==> config.mk <==
export PLATFORM = asap7
export DESIGN_NAME = vend_ctrl
export DESIGN_NICKNAME = d
export VERILOG_FILES = /design/src/rtl/vend_pkg.sv /design/src/rtl/vend_timer.sv /design/src/rtl/vend_ctrl.sv
export SDC_FILE = /design/constraint.sdc
export NUM_CORES = 1
export LEC_CHECK = 0
export BUFFER_PORTS_ARGS = -buffer_cell BUFx4_ASAP7_75t_R
export CORE_AREA = 3 3 12.5 12.7
export CORNER = BC
export DETAILED_ROUTE_END_ITERATION = 16
export DIE_AREA = 0 0 15.5 15.7
export PLACE_DENSITY = 0.8
export SETUP_SLACK_MARGIN = 5.0
export SYNTH_ARGS = -nofsm -noshare
export SYNTH_HDL_FRONTEND = slang
export SYNTH_SLANG_ARGS = --single-unit
==> constraint.sdc <==
# times in ps, capacitances in fF
create_clock -name clk -period 395 [get_ports clk]
set_input_delay 39.5 -clock clk [delete_from_list [all_inputs] [get_ports clk]]
set_output_delay 39.5 -clock clk [all_outputs]
set_load 2 [all_outputs]
==> src/rtl/vend_pkg.sv <==
// vend_pkg: shared definitions for the vending-machine controller.
//   - 3-bit state encodings (kept as plain localparams so the encoding is
//     visible on the state output port and in legacy tooling).
//   - price_lsb(): bit offset of a product's price inside the flattened
//     price table.
package vend_pkg;

  localparam logic [2:0] ST_IDLE     = 3'd0;
  localparam logic [2:0] ST_ACCEPT   = 3'd1;
  localparam logic [2:0] ST_CHECK    = 3'd2;
  localparam logic [2:0] ST_DISPENSE = 3'd3;
  localparam logic [2:0] ST_CHANGE   = 3'd4;

  // Product idx occupies [idx*credit_w +: credit_w] of the price table.
  function automatic int price_lsb(input int idx, input int credit_w);
    return idx * credit_w;
  endfunction

endpackage

==> src/rtl/vend_timer.sv <==
// vend_timer: ACCEPT-state inactivity counter.
// Ports:
//   clk    rising-edge clock
//   rst    asynchronous active-low reset
//   clr_i  synchronous clear (has priority over en_i)
//   en_i   count enable
//   tc_o   terminal count: counter equals TIMEOUT_CYCLES-1
module vend_timer #(
  parameter int TIMEOUT_CYCLES = 1024
) (
  input  logic clk,
  input  logic rst,
  input  logic clr_i,
  input  logic en_i,
  output logic tc_o
);

  localparam int              CNT_W  = $clog2(TIMEOUT_CYCLES);
  localparam logic [CNT_W-1:0] TC_VAL = CNT_W'(TIMEOUT_CYCLES - 1);

  logic [CNT_W-1:0] cnt_q;
  logic [CNT_W-1:0] cnt_d;

  assign tc_o = (cnt_q == TC_VAL);

  // Next count: clear, advance, or hold once terminal count is reached.
  always_comb begin
    cnt_d = cnt_q;
    if (clr_i) begin
      cnt_d = {CNT_W{1'b0}};
    end else if (en_i && !tc_o) begin
      cnt_d = cnt_q + {{(CNT_W-1){1'b0}}, 1'b1};
    end else begin
      cnt_d = cnt_q;
    end
  end

  // Counter register.
  always_ff @(posedge clk or negedge rst) begin
    if (!rst) begin
      cnt_q <= {CNT_W{1'b0}};
    end else begin
      cnt_q <= cnt_d;
    end
  end

endmodule

==> src/rtl/vend_ctrl.sv <==
// vend_ctrl: vending-machine controller (coin credit, selection check,
// dispense handshake, change return, cancel and inactivity refund).
// Ports:
//   clk, rst                    clock, asynchronous active-low reset
//   coin_valid/coin_value       coin strobe and its value
//   sel_valid/sel_id            selection strobe and product index
//   cancel                      refund request (ACCEPT only)
//   prices                      flattened per-product price table
//   stock_empty                 per-product sold-out flags
//   dispense_ack                back-end accepts the dispense
//   state, credit               current FSM state and credit
//   dispense_req/dispense_id    dispense request and product
//   change_valid/change_amount  one-cycle change strobe and amount
//   coin_reject, sel_error, insufficient  one-cycle status pulses
// All outputs are registered.
module vend_ctrl
  import vend_pkg::*;
#(
  parameter int N_PRODUCTS     = 4,
  parameter int CREDIT_W       = 8,
  parameter int MAX_CREDIT     = 200,
  parameter int TIMEOUT_CYCLES = 1024
) (
  input  logic                           clk,
  input  logic                           rst,
  input  logic                           coin_valid,
  input  logic [CREDIT_W-1:0]            coin_value,
  input  logic                           sel_valid,
  input  logic [$clog2(N_PRODUCTS):0]    sel_id,
  input  logic                           cancel,
  input  logic [N_PRODUCTS*CREDIT_W-1:0] prices,
  input  logic [N_PRODUCTS-1:0]          stock_empty,
  input  logic                           dispense_ack,
  output logic [2:0]                     state,
  output logic [CREDIT_W-1:0]            credit,
  output logic                           dispense_req,
  output logic [$clog2(N_PRODUCTS)-1:0]  dispense_id,
  output logic                           change_valid,
  output logic [CREDIT_W-1:0]            change_amount,
  output logic                           coin_reject,
  output logic                           sel_error,
  output logic                           insufficient
);

  localparam int                  IDX_W   = $clog2(N_PRODUCTS);
  localparam int                  SEL_W   = IDX_W + 1;
  localparam logic [SEL_W-1:0]    N_SEL   = SEL_W'(N_PRODUCTS);
  localparam logic [CREDIT_W:0]   MAX_EXT = (CREDIT_W + 1)'(MAX_CREDIT);

  logic [2:0]          state_q,         state_d;
  logic [CREDIT_W-1:0] credit_q,        credit_d;
  logic [SEL_W-1:0]    sel_q,           sel_d;
  logic                dispense_req_q,  dispense_req_d;
  logic [IDX_W-1:0]    dispense_id_q,   dispense_id_d;
  logic                change_valid_q,  change_valid_d;
  logic [CREDIT_W-1:0] change_amount_q, change_amount_d;
  logic                coin_reject_q,   coin_reject_d;
  logic                sel_error_q,     sel_error_d;
  logic                insufficient_q,  insufficient_d;

  logic [CREDIT_W:0]   sum_s;
  logic                coin_fits_s;
  logic [IDX_W-1:0]    idx_s;
  logic [CREDIT_W-1:0] price_s;
  logic                sel_bad_s;
  logic                tmr_tc_s;

  // One extra bit on the sum so an over-cap coin can never wrap into range.
  assign sum_s       = {1'b0, credit_q} + {1'b0, coin_value};
  assign coin_fits_s = (sum_s <= MAX_EXT);
  assign idx_s       = sel_q[IDX_W-1:0];
  assign price_s     = prices[price_lsb(int'(idx_s), CREDIT_W) +: CREDIT_W];
  assign sel_bad_s   = (sel_q >= N_SEL) || stock_empty[idx_s];

  vend_timer #(
    .TIMEOUT_CYCLES(TIMEOUT_CYCLES)
  ) u_timer (
    .clk   (clk),
    .rst   (rst),
    .clr_i ((state_q != ST_ACCEPT) || coin_valid || sel_valid),
    .en_i  (state_q == ST_ACCEPT),
    .tc_o  (tmr_tc_s)
  );

  // FSM next state, credit datapath and registered-output next values.
  always_comb begin
    state_d        = state_q;
    credit_d       = credit_q;
    sel_d          = sel_q;
    dispense_id_d  = dispense_id_q;
    coin_reject_d  = 1'b0;
    sel_error_d    = 1'b0;
    insufficient_d = 1'b0;

    case (state_q)
      ST_IDLE: begin
        if (coin_valid) begin
          if ((coin_value == {CREDIT_W{1'b0}}) || ({1'b0, coin_value} > MAX_EXT)) begin
            coin_reject_d = 1'b1;
          end else begin
            credit_d = coin_value;
            state_d  = ST_ACCEPT;
          end
        end else begin
          state_d = ST_IDLE;
        end
      end

      ST_ACCEPT: begin
        // Coin is credited before cancel/selection act on the same cycle.
        if (coin_valid) begin
          if (coin_fits_s) begin
            credit_d = sum_s[CREDIT_W-1:0];
          end else begin
            coin_reject_d = 1'b1;
          end
        end else begin
          credit_d = credit_q;
        end
        if (cancel) begin
          state_d = ST_CHANGE;
        end else if (sel_valid) begin
          sel_d   = sel_id;
          state_d = ST_CHECK;
        end else if (tmr_tc_s) begin
          state_d = ST_CHANGE;
        end else begin
          state_d = ST_ACCEPT;
        end
      end

      ST_CHECK: begin
        coin_reject_d = coin_valid;
        if (sel_bad_s) begin
          sel_error_d = 1'b1;
          state_d     = ST_ACCEPT;
        end else if (credit_q < price_s) begin
          insufficient_d = 1'b1;
          state_d        = ST_ACCEPT;
        end else begin
          credit_d      = credit_q - price_s;
          dispense_id_d = idx_s;
          state_d       = ST_DISPENSE;
        end
      end

      ST_DISPENSE: begin
        coin_reject_d = coin_valid;
        if (dispense_ack) begin
          state_d = (credit_q != {CREDIT_W{1'b0}}) ? ST_CHANGE : ST_IDLE;
        end else begin
          state_d = ST_DISPENSE;
        end
      end

      ST_CHANGE: begin
        coin_reject_d = coin_valid;
        credit_d      = {CREDIT_W{1'b0}};
        state_d       = ST_IDLE;
      end

      default: begin
        credit_d = {CREDIT_W{1'b0}};
        state_d  = ST_IDLE;
      end
    endcase

    // Outputs tied to the state being entered, so they align with it.
    dispense_req_d  = (state_d == ST_DISPENSE);
    change_valid_d  = (state_d == ST_CHANGE);
    change_amount_d = change_valid_d ? credit_d : {CREDIT_W{1'b0}};
  end

  // State, credit and output registers.
  always_ff @(posedge clk or negedge rst) begin
    if (!rst) begin
      state_q         <= ST_IDLE;
      credit_q        <= {CREDIT_W{1'b0}};
      sel_q           <= {SEL_W{1'b0}};
      dispense_req_q  <= 1'b0;
      dispense_id_q   <= {IDX_W{1'b0}};
      change_valid_q  <= 1'b0;
      change_amount_q <= {CREDIT_W{1'b0}};
      coin_reject_q   <= 1'b0;
      sel_error_q     <= 1'b0;
      insufficient_q  <= 1'b0;
    end else begin
      state_q         <= state_d;
      credit_q        <= credit_d;
      sel_q           <= sel_d;
      dispense_req_q  <= dispense_req_d;
      dispense_id_q   <= dispense_id_d;
      change_valid_q  <= change_valid_d;
      change_amount_q <= change_amount_d;
      coin_reject_q   <= coin_reject_d;
      sel_error_q     <= sel_error_d;
      insufficient_q  <= insufficient_d;
    end
  end

  assign state         = state_q;
  assign credit        = credit_q;
  assign dispense_req  = dispense_req_q;
  assign dispense_id   = dispense_id_q;
  assign change_valid  = change_valid_q;
  assign change_amount = change_amount_q;
  assign coin_reject   = coin_reject_q;
  assign sel_error     = sel_error_q;
  assign insufficient  = insufficient_q;

endmodule

==> results.toml, run 1 <==
[outcome]
status = "finished, final reports clean"

[sta]
finalCriticalPeriod_ps = 354
fin_ws_ps = 41.0
fmax_mhz = 2830
fin_setup_tns_ps = 0
maxSlewViolCount = 0
holdWs_ps = 6.37
hold_viol = 0
rsz0062_at_grt = "false"
fin_worst_skew_ps = 3.56
worstMarginPinSlew_ps = 85.1
timing.final.crit_share_pct = 89.6
setup_viol = 0
maxSlewHeadroom_pct = 73.4

[worst_setup_path]
worstPathArrival_ps = 381
cp-start-kind = "flop"
slowest_stage = "DFFASRHQNx1"
cp-startpoint = "sel_q[0]$_DFFE_PN0P_"
criticalPathCategory = "flop to flop"
r2r-start = "sel_q[0]$_DFFE_PN0P_"
crit_top_cell = "OA21x2"
r2r_slack_ps = 41
cp_max_fo = 21
cp.required_ps = 422
end_kind = "flop"
slowest_delay_ps = 55
crit_chain = "BUFx3 > AND2x2 > AO21x1 > OA21x2 > AND2x2 > FAx1 > AO221x1 > AO32x1 > AND5x1 > OA21x2 > AND3x1 > AO221x1 > OA21x2"

[drt]
via_per_inst = 6.88
routed_wl_um = 1190
post-route-drc-count = 0
wire_per_inst_um = 2.14
vias = 3818
drt_iter0_markers = 115
firstDrtPassIters = 3
ant_nets = 0

[place]
pre_cts_slack_ps = 47.0
post_dp_cell_area_um2 = 58.7
dp_cells = 548
gp_congestion = 0.598
io_buffers = 78
dpl.hpwl_um = 1000

[power_and_ir_drop]
total_power_mw = 1.12
p_seq_share_pct = 17.7
clock_power_share_pct = 7.0
p_switching_mw = 0.487
p_per_area_mw_per_mm2 = 18900
p_sw_share_pct = 43.4
p_int_mw = 0.634
ir_worst_vdd_mv = 4.46
p_comb_share_pct = 75.3
p_leak_nw = 34.7

[yosys]
synth_compound_area_share_pct = 28.4
yosysWarnings = 1
synth_area_um2 = 48.5
synth_xor_area_share_pct = 8.59
postSynthCellCount = 381
synth.avg_cell_area_um2 = 0.127
synth-seq-cells = 38
ys_seq_area_share_pct = 29.7
synthArstFlopShare_pct = 100
synth_comb_area_leader = "compound AO/OA/AOI/OAI gates"
yosys.area_share.adder_pct = 2.34
synth_cell_types = 38
synthSimpleGateAreaFrac_pct = 22.3
ys.flop_type = "DFFASRHQNx1"

[layout]
instances_no_fill = 555
utilization_pct = 66.4
layout_commonest_cell = "BUFx4"
syn2layout_area_growth_pct = 22.1
finalNetCount = 541
final_cell_area_um2 = 59.3
antenna_cells = 0
drive_gt1_share_pct = 47.0
layout_common_cells = "78 x BUFx4, 47 x INVx1, 38 x DFFASRHQNx1, 38 x TIEHIx1, 28 x OA21x2"

[clock_tree]
cts_setup_buffers = 0
tritoncts = "done"
cts_resized = 0
cts-root-buf = "BUFx2"
cts_sinks = 38
htree_levels = 2
cts_made_buffers = 5
cts-hold-fix-buffers = 0
clock_path_buffers = 2
path_clk_slew_ps = 27
insertion_delay_ps = 40

[run]
maxCapViolations = 0

[global_routing]
grtUsageTotal_pct = 5.90
grt_pass1_wl_um = 1860
grt-ovfl-total = 0
grt_max_degree = 39
grt_pass1_vias = 3563

[die]
die_h_um = 15.7
core-area_um2 = 89.3
row_count = 35
initial_utilization_pct = 54.4
die_w_um = 15.5
io_pins = 79
die_area_um2 = 243

[hold_path]
hold_class = "input pin to async pin"
[power by group through the flow]
stage	combinational [mW]	sequential [mW]	clock, mW
6_report	0.844	0.199	0.0786
2_1_floorplan	0.752	0.182	0
3_5_place_dp	0.842	0.202	0
5_1_grt	0.880	0.201	0.0841
3_3_place_gp	0.835	0.201	0
4_1_cts	0.843	0.198	0.0798
[per-layer routing]
layer | up-vias | track usage (%) | routed length [um]
M1 | 1465 | - | -
M2 | 2054 | 11.2 | 373
M3 | 256 | 11.3 | 538
M4 | 43 | 4.44 | 225
M5 | 0 | 1.88 | 49
M6 | 0 | 0 | 0
M7 | - | 0 | 0
[cell families (layout without fill, tap and decap cells)]
family / Yosys count / after routing
simple gates: 121 / 121
compound gates: 115 / 115
buf+inv: 73 / 140
flops: 38 / 38
xor+xnor: 26 / 26
fa+ha+maj: 7 / 7
other cells: 1 / 38
[layout make-up]
cell class,instances,area (um2)
tap,70,2.04
clock inverter,1,0.0729
sequential,38,14.4
multi-input combinational,269,29.9
clock buffer,6,0.539
tie,38,1.66
inverter,52,2.43
fill,503,30.0
timing repair buffer,81,8.22
[flip-flops by register name (all words and copies together), names as in the netlist]
name,count
credit,8
dispense_id,2
sel_error,1
dispense_req,1
u_timer.cnt_q,10
coin_reject,1
state,3
insufficient,1
change_amount,8
sel_q,3
[cells in the mapped netlist, types with 3 or more instances]
| cell type | count | area share [%] |
|---|---|---|
| NAND2x1 | 24 | 4.3 |
| FAx1 | 3 | 1.3 |
| AO211x2 | 3 | 1.4 |
| OA31x2 | 4 | 1.8 |
| OR3x1 | 15 | 2.7 |
| AND2x2 | 25 | 4.5 |
| BUFx2 | 14 | 2.1 |
| OR2x2 | 20 | 3.6 |
| XNOR2x2 | 17 | 5.6 |
| AO21x1 | 18 | 3.2 |
| OR4x1 | 4 | 0.84 |
| AO32x1 | 7 | 1.7 |
| XOR2x2 | 9 | 3.0 |
| AOI21x1 | 11 | 2.6 |
| AO22x1 | 5 | 1.4 |
| OA21x2 | 28 | 5.9 |
| MAJx2 | 4 | 1.1 |
| INVx1 | 47 | 4.2 |
| NOR2x1 | 13 | 2.3 |
| OA211x2 | 17 | 4.1 |
| BUFx3 | 5 | 0.90 |
| OAI21x1 | 11 | 2.6 |
| AND5x1 | 3 | 0.72 |
| AO221x1 | 3 | 0.90 |
| INVx2 | 4 | 0.48 |
| DFFASRHQNx1 | 38 | 30 |
| AND3x1 | 14 | 2.5 |
| OA22x2 | 3 | 0.90 |
[worst max-delay path: cells and delay by family (launching register included)]
kind,cells,cell delay (ps)
compound gates,7,140
fa+ha+maj,1,18
buf+inv,1,32
flops,1,55
simple gates,4,94
[final timing paths]
kind | to | cells past startpoint
worst max-delay path | change_amount[6]$_DFF_PN0_ | 13
worst max register to register | change_amount[6]$_DFF_PN0_ | 13
max in group asynchronous | state[1]$_DFF_PN0_ | 1
worst min-delay path | change_amount[4]$_DFF_PN0_ | 1
min in group clk | sel_q[1]$_DFFE_PN0P_ | 2
worst min register to register | u_timer.cnt_q[9]$_DFFE_PN0P_ | 1
Note: power is estimated with default switching activity, not from simulation.
==> inputs of run 2 (changes only) <==
--- a/config.mk
+++ b/config.mk
@@ -6,11 +6,11 @@
 export NUM_CORES = 1
 export LEC_CHECK = 0
 export BUFFER_PORTS_ARGS = -buffer_cell BUFx4_ASAP7_75t_R
-export CORE_AREA = 3 3 12.5 12.7
+export CORE_AREA = 3 3 12 13.1
 export CORNER = BC
 export DETAILED_ROUTE_END_ITERATION = 16
-export DIE_AREA = 0 0 15.5 15.7
-export PLACE_DENSITY = 0.8
+export DIE_AREA = 0 0 15 16.1
+export PLACE_DENSITY = 0.81
 export SETUP_SLACK_MARGIN = 5.0
 export SYNTH_ARGS = -nofsm -noshare
 export SYNTH_HDL_FRONTEND = slang
==> results.toml, run 2 (synthesis results as in run 1) <==
[outcome]
status = "finished, final reports clean"

[place]
dpl.hpwl_um = 1020
dp_cells = 550
pre_cts_slack_ps = 43.9
gp_congestion = 0.593
io_buffers = 78

[clock_tree]
clock_path_buffers = 2
cts-root-buf = "BUFx2"
cts_resized = 0
tritoncts = "done"
cts_sinks = 38
cts-hold-fix-buffers = 0
insertion_delay_ps = 40
cts_setup_buffers = 0
htree_levels = 2
path_clk_slew_ps = 26
cts_made_buffers = 5

[worst_setup_path]
crit_top_cell = "OA21x2"
cp_max_fo = 11
end_kind = "flop"
criticalPathCategory = "flop to flop"
crit_family = "compound AO/OA/AOI/OAI gates"
r2r-start = "sel_q[0]$_DFFE_PN0P_"
path_buf_inv = 0
slowest_delay_ps = 71
crit_chain = "AND2x2 > AO21x1 > OR2x2 > OA21x2 > AND2x2 > FAx1 > AO221x1 > AO32x1 > AND5x1 > OA21x2 > AND3x1 > AO221x1 > OA21x2"
cp.required_ps = 421
cp-start-kind = "flop"
worstPathArrival_ps = 385
slowest_stage = "DFFASRHQNx1"
cp-startpoint = "sel_q[0]$_DFFE_PN0P_"

[layout]
largest_reg_flops = 10
instances_no_fill = 557
layout_common_cells = "78 x BUFx4, 47 x INVx1, 38 x DFFASRHQNx1, 38 x TIEHIx1, 28 x OA21x2"
largest-register = "u_timer.cnt_q"
finalNetCount = 541
drive_gt1_share_pct = 47.0
antenna_cells = 0
syn2layout_area_growth_pct = 22.3
layout_commonest_cell = "BUFx4"

[sta]
maxSlewViolCount = 0
maxSlewHeadroom_pct = 74.8
timing.final.crit_share_pct = 90.9
fin_ws_ps = 36.1
fin_worst_skew_ps = 4.14
fmax_mhz = 2790
finalCriticalPeriod_ps = 359
worstMarginPinSlew_ps = 80.8
setup_viol = 0
rsz0062_at_grt = "false"
fin_setup_tns_ps = 0
hold_viol = 0

[die]
die_w_um = 15
die_h_um = 16.1
initial_utilization_pct = 55.7
die_area_um2 = 242
row_count = 36
core-area_um2 = 87.1
io_pins = 79

[global_routing]
grt_pass1_wl_um = 1840
grt_max_degree = 39
grtUsageTotal_pct = 5.86
grt-ovfl-total = 0
grt_pass1_vias = 3542

[drt]
drt_iter0_markers = 90
via_per_inst = 6.83
ant_nets = 0
wire_per_inst_um = 2.14
firstDrtPassIters = 4
vias = 3803
routed_wl_um = 1190
post-route-drc-count = 0

[power_and_ir_drop]
p_leak_nw = 34.7
p_per_area_mw_per_mm2 = 18900
total_power_mw = 1.12
ir_worst_vdd_mv = 4.26

[run]
maxCapViolations = 0

[hold_path]
hold_class = "input pin to async pin"
## run 2: report_power, final
group | switching (mW) | leakage, nW | internal (mW) | total (mW)
Clock | 0.0481 | 0.419 | 0.0299 | 0.0780
Combinational | 0.386 | 30.3 | 0.453 | 0.839
Sequential | 0.0511 | 3.97 | 0.151 | 0.203
Total | 0.485 | 34.7 | 0.634 | 1.12
## run 2: through the flow
stage / util, % / hold WS, ps / area (um2)
2_1_floorplan: - / 22.6 / 50.2
3_3_place_gp: 67.4 / 43.0 / 58.7
3_5_place_dp: 67.4 / 43.1 / 58.7
4_1_cts: 68.1 / 8.50 / 59.3
5_1_grt: 68.1 / 6.69 / 59.3
6_report: 68.1 / 7.94 / 59.3
## run 2: final timing paths
path / to / slack, ps / cells after the start
setup / recovery: change_amount[6]$_DFF_PN0_ / 36 / 13
hold / removal: change_amount[4]$_DFF_PN0_ / 8 / 1
setup reg to reg: change_amount[6]$_DFF_PN0_ / 36 / 13
hold reg to reg: u_timer.cnt_q[4]$_DFFE_PN0P_ / 43 / 1
max in group asynchronous: u_timer.cnt_q[8]$_DFFE_PN0P_ / 364 / 1
min in group clk: sel_q[0]$_DFFE_PN0P_ / 15 / 2
## run 2: routing by layer
metal,part of all wire [%],track usage [%],up-vias,wire (um)
M4,17,4.21,37,203
M2,30,11.0,2056,360
M5,3.7,1.72,0,44
M1,-,-,1465,-
M6,0,0,0,0
M3,49,11.7,245,585
M7,0,0,-,0
## run 2: area by class of cell
class / instances / area [um2]
repair buffers: 81 / 8.22
fillers: 515 / 27.8
tie cells: 38 / 1.66
flip-flops and latches: 38 / 14.4
multi-input cells: 269 / 29.9
clock inverters: 1 / 0.0729
inverters: 52 / 2.43
clock buffers: 6 / 0.539
well taps: 72 / 2.10
